### config.mk
export PLATFORM = ihp-sg13g2
export DESIGN_NAME = bcd_seq_converter
export DESIGN_NICKNAME = d
export VERILOG_FILES = /design/src/rtl/bcd_seq_converter.sv
export SDC_FILE = /design/constraint.sdc
export NUM_CORES = 1
export LEC_CHECK = 0
export ABC_AREA = 1
export BUFFER_PORTS_ARGS = -buffer_cell sg13g2_buf_4
export CORE_MARGIN = 30
export CORE_UTILIZATION = 40
export CTS_CLUSTER_DIAMETER = 80
export CTS_CLUSTER_SIZE = 6
export DETAILED_ROUTE_END_ITERATION = 6
export HOLD_SLACK_MARGIN = 0.02
export PLACE_DENSITY = 0.6
export SYNTH_ARGS = -nofsm -noshare
export SYNTH_HDL_FRONTEND = slang
export SYNTH_SLANG_ARGS = --single-unit
export TNS_END_PERCENT = 10
### constraint.sdc
create_clock -name clk -period 2.9 [get_ports clk]
set_input_delay 0 -clock clk [delete_from_list [all_inputs] [get_ports clk]]
set_output_delay 0 -clock clk [all_outputs]
set_load 0.005 [all_outputs]
### src/rtl/bcd_seq_converter.sv
// Sequential binary-to-BCD converter: one shift-and-add-3 iteration per clock,
// start/ready/done handshake, result held until the next conversion completes.
module bcd_seq_converter #(
  parameter int unsigned BIN_W  = 8,
  parameter int unsigned DIGITS = 3
) (
  input  logic                  clk,
  input  logic                  rst_n,
  input  logic                  start,
  input  logic [BIN_W-1:0]      bin_in,
  output logic                  ready,
  output logic                  busy,
  output logic                  done,
  output logic [4*DIGITS-1:0]   bcd_out,
  output logic                  overflow
);

  localparam int unsigned BCD_W = 4 * DIGITS;
  localparam int unsigned SR_W  = BCD_W + BIN_W;
  localparam int unsigned CNT_W = $clog2(BIN_W + 1);

  localparam logic [0:0] S_IDLE = 1'b0;
  localparam logic [0:0] S_CONV = 1'b1;

  logic [0:0]       state_q, state_d;
  logic [SR_W-1:0]  sr_q, sr_d;
  logic [CNT_W-1:0] cnt_q, cnt_d;
  logic             ovf_q, ovf_d;
  logic             ready_q, ready_d;
  logic             busy_q, busy_d;
  logic             done_q, done_d;
  logic [BCD_W-1:0] bcd_q, bcd_d;
  logic             overflow_q, overflow_d;

  logic [SR_W-1:0]  corr;
  logic [SR_W-1:0]  shifted;
  logic             shout;

  // Add-3 correction on every digit in parallel, from pre-correction values
  always_comb begin
    corr = sr_q;
    for (int i = 0; i < int'(DIGITS); i++) begin
      if (sr_q[BIN_W + 4*i +: 4] >= 4'd5) begin
        corr[BIN_W + 4*i +: 4] = sr_q[BIN_W + 4*i +: 4] + 4'd3;
      end
    end
  end

  assign shifted = {corr[SR_W-2:0], 1'b0};
  assign shout   = corr[SR_W-1];

  always_comb begin
    state_d    = state_q;
    sr_d       = sr_q;
    cnt_d      = cnt_q;
    ovf_d      = ovf_q;
    done_d     = 1'b0;
    bcd_d      = bcd_q;
    overflow_d = overflow_q;
    ready_d    = ready_q;
    busy_d     = busy_q;

    case (state_q)
      S_IDLE: begin
        if (start) begin
          sr_d    = {BCD_W'(0), bin_in};
          cnt_d   = CNT_W'(0);
          ovf_d   = 1'b0;
          state_d = S_CONV;
        end
      end
      S_CONV: begin
        sr_d  = shifted;
        ovf_d = ovf_q | shout;
        cnt_d = cnt_q + CNT_W'(1);
        // Last iteration publishes the result and returns to IDLE
        if (cnt_q == CNT_W'(BIN_W - 1)) begin
          bcd_d      = shifted[SR_W-1 -: BCD_W];
          overflow_d = ovf_q | shout;
          done_d     = 1'b1;
          state_d    = S_IDLE;
        end
      end
      default: state_d = S_IDLE;
    endcase

    ready_d = (state_d == S_IDLE);
    busy_d  = ~ready_d;
  end

  always_ff @(posedge clk) begin
    if (!rst_n) begin
      state_q    <= S_IDLE;
      sr_q       <= '0;
      cnt_q      <= '0;
      ovf_q      <= 1'b0;
      ready_q    <= 1'b1;
      busy_q     <= 1'b0;
      done_q     <= 1'b0;
      bcd_q      <= '0;
      overflow_q <= 1'b0;
    end else begin
      state_q    <= state_d;
      sr_q       <= sr_d;
      cnt_q      <= cnt_d;
      ovf_q      <= ovf_d;
      ready_q    <= ready_d;
      busy_q     <= busy_d;
      done_q     <= done_d;
      bcd_q      <= bcd_d;
      overflow_q <= overflow_d;
    end
  end

  assign ready    = ready_q;
  assign busy     = busy_q;
  assign done     = done_q;
  assign bcd_out  = bcd_q;
  assign overflow = overflow_q;

endmodule

==> results of run 1 <==
stage by stage:
step | cell area (um2) | worst slack, ps
after floorplan | 3810 | 1940
after global placement | 4160 | 1700
final | 4480 | 1670
after detailed placement | 4160 | 1660
after CTS | 4480 | 1650
after global routing | 4480 | 1530
per-layer routing:
layer   global-route usage, %  vias to the layer above  part of all wire [%]
Metal5                      0                        -                     0
Metal3                   6.14                        6                    48
Metal4                      0                        0                  0.38
Metal1                      -                      888                     -
Metal2                   8.27                      657                    52
kinds of logic (layout without fill, tap and decap cells):
family,count (synthesis),count (layout)
xor+xnor,4,4
flops,41,41
other cells,1,41
simple gates,87,87
buf+inv,34,88
compound gates,53,53
layout by cell type (no fill, tap or decap), types with 5 or more instances in the layout:
master         Yosys  routed
a21oi_1           28      28
a22oi_1            6       6
buf_1              8      14
buf_4              0      35
dfrbpq_1          41      41
dlygate4sd3_1      0       9
inv_1             22      29
nand2_1           48      48
nand3_1            5       5
nor2_1            18      18
o21ai_1           16      16
tiehi              1      41
critical path: cells and delay by family (launching register included):
kind | cells | cell delay, ps
flip-flops | 1 | 240
AND/OR/NAND/NOR | 2 | 480
AO/OA/AOI/OAI | 2 | 180
buffers and inverters | 2 | 220
registers in the layout (all words and copies together) (netlist names):
signal / cells
cnt_q: 4
ovf_q: 1
sr_q: 20
done: 1
overflow: 1
bcd_out: 12
ready: 1
busy: 1
final cells by class:
cell class / instances / area [um2]
timing repair buffer: 49 / 626
fill: 507 / 3970
clock inverter: 7 / 38.1
inverter: 23 / 131
sequential: 41 / 2010
multi-input combinational: 144 / 1240
clock buffer: 9 / 131
tie: 41 / 298
where the power goes:
group / internal, mW / switching [mW]
combinational: 0.0228 / 0.0275
sequential: 0.773 / 0.00373
clock: 0.121 / 0.131
total: 0.917 / 0.163
final timing paths:
path	startpoint	end	slack (ps)	cells past startpoint
setup / recovery	busy	bcd_out[4]	1670	6
hold reg to reg	bcd_out[7]	bcd_out[7]	290	2
setup reg to reg	busy	bcd_out[4]	1670	6
hold / removal	start	sr_q[17]	30	4
timing repair:
action / 4_1_cts / 5_1_grt
endpoints found under the setup margin: 0 / 0
hold buffers: 9 / 0
hold endpoints to repair: 14 / 0
==> flow_metrics.env, run 1 <==
export IMPL_setup_viol=0
export IMPL_critPathCaptureType="flip-flop"
export IMPL_start_util_pct=41.7
export IMPL_num_rows=24
export IMPL_n_antenna_cell=0
export IMPL_cp_max_fo=8
export IMPL_area_growth_pct=27.2
export IMPL_rsz0062_at_grt="no"
export IMPL_cts_root_buffer="buf_4"
export IMPL_cts_tree="built"
export IMPL_yosys_top_cells_count="48 x nand2_1, 41 x dfrbpq_1, 28 x a21oi_1, 22 x inv_1, 18 x nor2_1"
export IMPL_antenna_found_initial=0
export IMPL_fin_crit_sh_pct=42.5
export IMPL_wl_metal4_um=22
export IMPL_tap_cells=0
export IMPL_core_area_um2=8450
export IMPL_yosys_area_share_simple_pct=19.3
export IMPL_drt_pass1_iterations=4
export IMPL_cp_required_ps=3000
export IMPL_path_cells="nand4_1 > nor2_2 > inv_4 > buf_1 > o21ai_1 > a21oi_1"
export IMPL_finalNonFillerCells=314
export IMPL_metal3_length_um=2770
export IMPL_hpwl_um=4490
export IMPL_synth_xor_area_share_pct=1.65
export IMPL_drt_total_wl_um=5780
export IMPL_dp_cells=289
export IMPL_slew_headroom_pct=91.3
export IMPL_syn_avg_cell_area_um2=16.0
export IMPL_grt_max_degree=9
export IMPL_overflow=0
export IMPL_grt_pass1_wl_um=9360
export IMPL_clkSinkCount=41
export IMPL_yosys_cell_types_count=19
export IMPL_synth_comb_area_leader="simple AND/OR/NAND/NOR gates"
export IMPL_synthesis_area_um2=3520
export IMPL_synth_area_leaders="dfrbpq_1 57%, nand2_1 9.9%, a21oi_1 7.2%"
export IMPL_synth_top_area_cell="dfrbpq_1"
export IMPL_wl_per_cell_um=18.4
export IMPL_io_pins=27
export IMPL_ys_flop_type="dfrbpq_1"
export IMPL_track_usage_pct=3.55
export IMPL_worstMarginPinSlew_ps=218
export IMPL_clock_skew_ps=3.79
export IMPL_detail_route_antenna_nets=0
export IMPL_cts_path_max_buffers=2
export IMPL_drv_slew=0
export IMPL_layout_drive_gt1_share_pct=12.7
export IMPL_gp_congestion=0.489
export IMPL_start_kind="flip-flop"
export IMPL_cpPeakStageDelay_ps=240
export IMPL_postCtsSetupBuffers=0
export IMPL_p_per_area_nw_per_um2=241
export IMPL_p_leak_nw=264
export IMPL_cts_resized=0
export IMPL_synth_most_common_cell="nand2_1"
export IMPL_synthMuxAreaShare_pct=0
export IMPL_drv_fanout=0
export IMPL_synth_cells=220
export IMPL_finalHoldViolCount=0
export IMPL_min_delay_path_class="in2reg"
export IMPL_power_mw=1.08
export IMPL_cts_htree_levels=3
export IMPL_die_area_um2=23700
export IMPL_grt_pass1_vias=1658
export IMPL_cts_buffers=9
export IMPL_dr_first_iter_drc_count=61
export IMPL_nets=320
export IMPL_slowest_stage="dfrbpq_1"
export IMPL_viasPerCell=4.94
export IMPL_ys_ff_latch=41
export IMPL_ys_seq_area_share_pct=57.1
export IMPL_path_class="reg2reg"
export IMPL_cts_clk_slew_worst_paths_ps=40
export IMPL_dieHeight_um=154
export IMPL_vdd_drop_max_v=0.00169
export IMPL_yosysWarningCount=1
export IMPL_finalSetupTns_ps=0
export IMPL_holdWs_ps=34.1
export IMPL_synth_compound_area_share_pct=14.4
export IMPL_max_freq_mhz=811
export IMPL_fin_util_pct=53.0
export IMPL_clk_latency_ps=230
export IMPL_fp_dieW_um=154
export IMPL_drc_errors=0
export IMPL_arrival_ps=1340
export IMPL_yosys_area_top_type_share_pct=57.1
export IMPL_period_needed_ps=1230
export IMPL_status="complete, no violations"
export IMPL_port_buffers=26
export IMPL_wl_metal2_um=2990
export IMPL_num_vias=1551
export IMPL_drv_cap=0
(Power assumes the default switching activity.)
==> inputs of run 2 (changes only) <==
==> constraint.sdc (replaced) <==
create_clock -name clk -period 1.3 [get_ports clk]
set_input_delay 0 -clock clk [delete_from_list [all_inputs] [get_ports clk]]
set_output_delay 0 -clock clk [all_outputs]
set_load 0.005 [all_outputs]
==> flow_metrics.env, run 2 (synthesis results as in run 1) <==
export IMPL_rsz0062_at_grt="no"
export IMPL_die_area_um2=23700
export IMPL_track_usage_pct=3.72
export IMPL_min_delay_path_class="in2reg"
export IMPL_min_from="start"
export IMPL_r2r_start="busy"
export IMPL_cts_htree_levels=3
export IMPL_p_int_mw=2.05
export IMPL_cts_buffers=9
export IMPL_layout_drive_gt1_share_pct=13.7
export IMPL_cts_clk_slew_worst_paths_ps=40
export IMPL_p_per_area_nw_per_um2=538
export IMPL_hold_depth=4
export IMPL_core_area_um2=8450
export IMPL_detail_route_antenna_nets=0
export IMPL_largest_register_ff_count=20
export IMPL_rr_worst_depth=6
export IMPL_drt_pass1_iterations=3
export IMPL_overflow=0
export IMPL_dieHeight_um=154
export IMPL_cts_path_max_buffers=2
export IMPL_cp_max_fo=8
export IMPL_fin_crit_sh_pct=85.6
export IMPL_layout_commonest_cell="nand2_1"
export IMPL_cts_hold_buffers=9
export IMPL_port_buffers=26
export IMPL_drv_cap=0
export IMPL_clk_latency_ps=230
export IMPL_dr_first_iter_drc_count=41
export IMPL_power_mw=2.42
export IMPL_drt_total_wl_um=6020
export IMPL_max_freq_mhz=899
export IMPL_grt_pass1_wl_um=9830
export IMPL_vdd_drop_max_v=0.00619
export IMPL_setup_viol=0
export IMPL_cp_required_ps=1410
export IMPL_regMostFlops="sr_q"
export IMPL_critPathCaptureType="flip-flop"
export IMPL_clkPwrFrac_pct=23.4
export IMPL_p_switching_uw=368
export IMPL_finalSetupTns_ps=0
export IMPL_final_cell_mix="48 x nand2_1, 41 x dfrbpq_1, 41 x tiehi"
export IMPL_reg2reg_slack_ps=190
export IMPL_arrival_ps=1220
export IMPL_cts_resized=0
export IMPL_place_area_um2=4170
export IMPL_status="complete, no violations"
export IMPL_num_vias=1565
export IMPL_gp_congestion=0.482
export IMPL_postCtsSetupBuffers=0
export IMPL_hpwl_um=4710
export IMPL_tap_cells=0
export IMPL_slew_headroom_pct=87.7
export IMPL_period_needed_ps=1110
export IMPL_drv_slew=0
export IMPL_io_pins=27
export IMPL_stdcell_area_um2=4490
export IMPL_grt_max_degree=9
export IMPL_antenna_found_initial=0
export IMPL_path_class="reg2reg"
export IMPL_start_util_pct=41.7
export IMPL_drc_errors=0
export IMPL_viasPerCell=4.98
export IMPL_wl_metal2_um=3280
export IMPL_holdWs_ps=102
export IMPL_p_leak_nw=264
export IMPL_num_rows=24
export IMPL_wl_per_cell_um=19.2
export IMPL_start_kind="flip-flop"
export IMPL_cts_tree="built"
export IMPL_clkSinkCount=41
export IMPL_metal3_length_um=2730
export IMPL_clock_skew_ps=3.19
export IMPL_worstMarginPinSlew_ps=309
export IMPL_nets=320
export IMPL_fp_dieW_um=154
export IMPL_cts_root_buffer="buf_4"
export IMPL_grt_pass1_vias=1620
export IMPL_worstSetupStartpoint="busy"
export IMPL_swShare_pct=15.2
export IMPL_area_growth_pct=27.5
export IMPL_finalHoldViolCount=0
export IMPL_combPwrFrac_pct=4.8
export IMPL_drv_fanout=0
export IMPL_seqPwrFrac_pct=71.8
export IMPL_n_antenna_cell=0
export IMPL_wl_metal4_um=0
-- run 2: worst paths after layout --
path / endpoint
max: bcd_out[4]
max reg2reg: bcd_out[4]
min: sr_q[4]
min reg2reg: bcd_out[7]
-- run 2: per-stage QoR --
| stage | worst slack (ps) | cells | utilization (%) |
|---|---|---|---|
| 3_3_place_gp | 271 | 289 | 49.4 |
| 3_5_place_dp | 180 | 289 | 49.4 |
| 4_1_cts | 170 | 314 | 53.1 |
| 6_report | 188 | 314 | 53.1 |
| 5_1_grt | 67.7 | 314 | 53.1 |
| 2_1_floorplan | 338 | 260 | - |
-- run 2: worst max-delay path, stage by stage (launching register included) --
cell and delay [ps]:
dfrbpq_1 260, nand4_1 230, nor2_2 140, inv_4 70, buf_1 130, o21ai_1 120
a21oi_1 40
-- run 2: cell type report --
type	count	area (um2)
inverters	23	131
clock buffers	9	131
repair buffers	49	637
clock inverters	7	38.1
tie cells	41	298
flip-flops and latches	41	2010
multi-input cells	144	1240
fillers	508	3960
-- run 2: per-layer routing --
metal | up-vias | share of wire (%) | track usage (%)
Metal4 | 0 | 0 | 0
Metal5 | - | 0 | 0
Metal2 | 671 | 55 | 9.27
Metal1 | 894 | - | -
Metal3 | 0 | 45 | 5.98
-- run 2: power by group through the flow --
stage                     Clock, mW  Combinational [mW]  Sequential (mW)
after floorplan                   0              0.0601             1.75
after global placement            0              0.0977             1.76
after detailed placement          0              0.0973             1.76
after CTS                     0.591               0.115             1.73
after global routing          0.640               0.129             1.73
final                         0.566               0.115             1.73
==> inputs of run 3 (changes only) <==
--- a/config.mk
+++ b/config.mk
@@ -7,13 +7,14 @@
 export LEC_CHECK = 0
 export ABC_AREA = 1
 export BUFFER_PORTS_ARGS = -buffer_cell sg13g2_buf_4
-export CORE_MARGIN = 30
+export CORE_MARGIN = 20
 export CORE_UTILIZATION = 40
 export CTS_CLUSTER_DIAMETER = 80
 export CTS_CLUSTER_SIZE = 6
 export DETAILED_ROUTE_END_ITERATION = 6
 export HOLD_SLACK_MARGIN = 0.02
 export PLACE_DENSITY = 0.6
+export REMOVE_ABC_BUFFERS = 1
 export SYNTH_ARGS = -nofsm -noshare
 export SYNTH_HDL_FRONTEND = slang
 export SYNTH_SLANG_ARGS = --single-unit
==> flow_metrics.env, run 3 (synthesis results as in run 1) <==
export IMPL_cts_htree_levels=3
export IMPL_p_int_mw=2.05
export IMPL_start_util_pct=41.5
export IMPL_grt_pass1_vias=1616
export IMPL_fin_crit_sh_pct=85.7
export IMPL_combPwrFrac_pct=4.8
export IMPL_fp_dieW_um=134
export IMPL_critPathCapture="busy"
export IMPL_p_switching_uw=370
export IMPL_swShare_pct=15.3
export IMPL_worstMarginPinSlew_ps=220
export IMPL_p_per_area_nw_per_um2=538
export IMPL_setup_viol=0
export IMPL_cts_path_max_buffers=2
export IMPL_layout_commonest_cell="nand2_1"
export IMPL_detail_route_antenna_nets=0
export IMPL_final_cell_mix="48 x nand2_1, 41 x dfrbpq_1, 41 x tiehi"
export IMPL_drv_slew=0
export IMPL_vdd_drop_max_v=0.0142
export IMPL_cts_clk_slew_worst_paths_ps=40
export IMPL_regToRegEndpoint="sr_q[15]"
export IMPL_rsz0062_at_grt="no"
export IMPL_dr_first_iter_drc_count=73
export IMPL_dieHeight_um=134
export IMPL_cts_root_buffer="buf_4"
export IMPL_cp_max_fo=6
export IMPL_finalSetupTns_ps=0
export IMPL_drv_cap=0
export IMPL_overflow=0
export IMPL_viasPerCell=5.03
export IMPL_preCtsSetupSlack_ps=203
export IMPL_fillCellCount=512
export IMPL_arrival_ps=1110
export IMPL_cts_tree="built"
export IMPL_clkPwrFrac_pct=23.5
export IMPL_slew_headroom_pct=91.2
export IMPL_period_needed_ps=1110
export IMPL_layout_drive_gt1_share_pct=12.7
export IMPL_core_area_um2=8490
export IMPL_start_kind="flip-flop"
export IMPL_io_pins=27
export IMPL_critPathCaptureType="output pin"
export IMPL_grt_max_degree=9
export IMPL_clk_latency_ps=230
export IMPL_cts_resized=0
export IMPL_max_freq_mhz=897
export IMPL_num_rows=24
export IMPL_worstSetupStartpoint="busy"
export IMPL_reg2reg_slack_ps=190
export IMPL_hpwl_um=4360
export IMPL_largest_register_ff_count=20
export IMPL_drt_pass1_iterations=4
export IMPL_p_leak_nw=265
export IMPL_hold_depth=4
export IMPL_grt_pass1_wl_um=9200
export IMPL_num_vias=1589
export IMPL_area_growth_pct=27.6
export IMPL_setup_ws_ps=185
export IMPL_gp_congestion=0.498
export IMPL_antenna_found_initial=0
export IMPL_port_buffers=26
export IMPL_drc_errors=0
export IMPL_regMostFlops="sr_q"
export IMPL_rr_worst_depth=5
export IMPL_postCtsSetupBuffers=0
export IMPL_cts_hold_buffers=9
export IMPL_finalHoldViolCount=0
export IMPL_track_usage_pct=4.75
export IMPL_n_antenna_cell=0
export IMPL_drt_total_wl_um=5720
export IMPL_min_delay_path_class="in2reg"
export IMPL_nets=322
export IMPL_tap_cells=0
export IMPL_fin_util_pct=52.9
export IMPL_status="complete, no violations"
export IMPL_drv_fanout=0
export IMPL_wl_per_cell_um=18.1
export IMPL_die_area_um2=17900
export IMPL_clock_skew_ps=5.55
export IMPL_cts_buffers=9
export IMPL_power_mw=2.42
export IMPL_r2r_start="busy"
export IMPL_cp_required_ps=1300
export IMPL_seqPwrFrac_pct=71.7
export IMPL_clkSinkCount=41
export IMPL_path_class="reg2out"
run 3: cell count changes in the layout (fill, tap and decap cells not counted), sizes merged:
cell / before / now
buf: 49 / 51
run 3: power groups by stage:
stage | clock network, mW | logic (mW) | registers, mW
after floorplan | 0 | 0.0436 | 1.76
after global placement | 0 | 0.0991 | 1.75
after detailed placement | 0 | 0.0986 | 1.75
after CTS | 0.591 | 0.116 | 1.73
after global routing | 0.643 | 0.131 | 1.73
final | 0.568 | 0.116 | 1.73
run 3: final cells by class:
cell class                 count  area, um2  share of cell area [%]
timing repair buffer          51        640                    14.3
sequential                    41       2010                    44.7
clock inverter                 7       38.1                   0.848
clock buffer                   9        131                    2.91
inverter                      23        131                    2.91
multi-input combinational    144       1240                    27.7
tie                           41        298                    6.63
run 3: how the worst min path moves through the flow:
stage                     startpoint         end  slack (ps)
after global placement         rst_n  bcd_out[4]         190
after floorplan                rst_n  bcd_out[0]          90
after CTS                      start     sr_q[6]          60
after global routing           start     sr_q[7]          60
final                          start     sr_q[6]          70
after detailed placement       rst_n  bcd_out[4]         190
run 3: metal layers:
layer	vias to the layer above	GRT usage, %	routed length (um)
Metal5	-	0	0
Metal4	0	0	95
Metal3	15	7.37	2560
Metal2	679	12.3	3060
Metal1	895	-	-
run 3: per-stage QoR:
stage | std cells | hold WS [ps] | instance area [um2]
after global placement | 291 | 191 | 4170
after detailed placement | 291 | 193 | 4170
after floorplan | 249 | 87.1 | 3680
after CTS | 316 | 60.5 | 4490
final | 316 | 67.7 | 4490
after global routing | 316 | 62.4 | 4490
run 3: worst max-delay path, stage by stage, from the launching register on:
cell	delay (ps)
dfrbpq_1	210
buf_1	170
buf_1	200
buf_1	180
buf_4	130
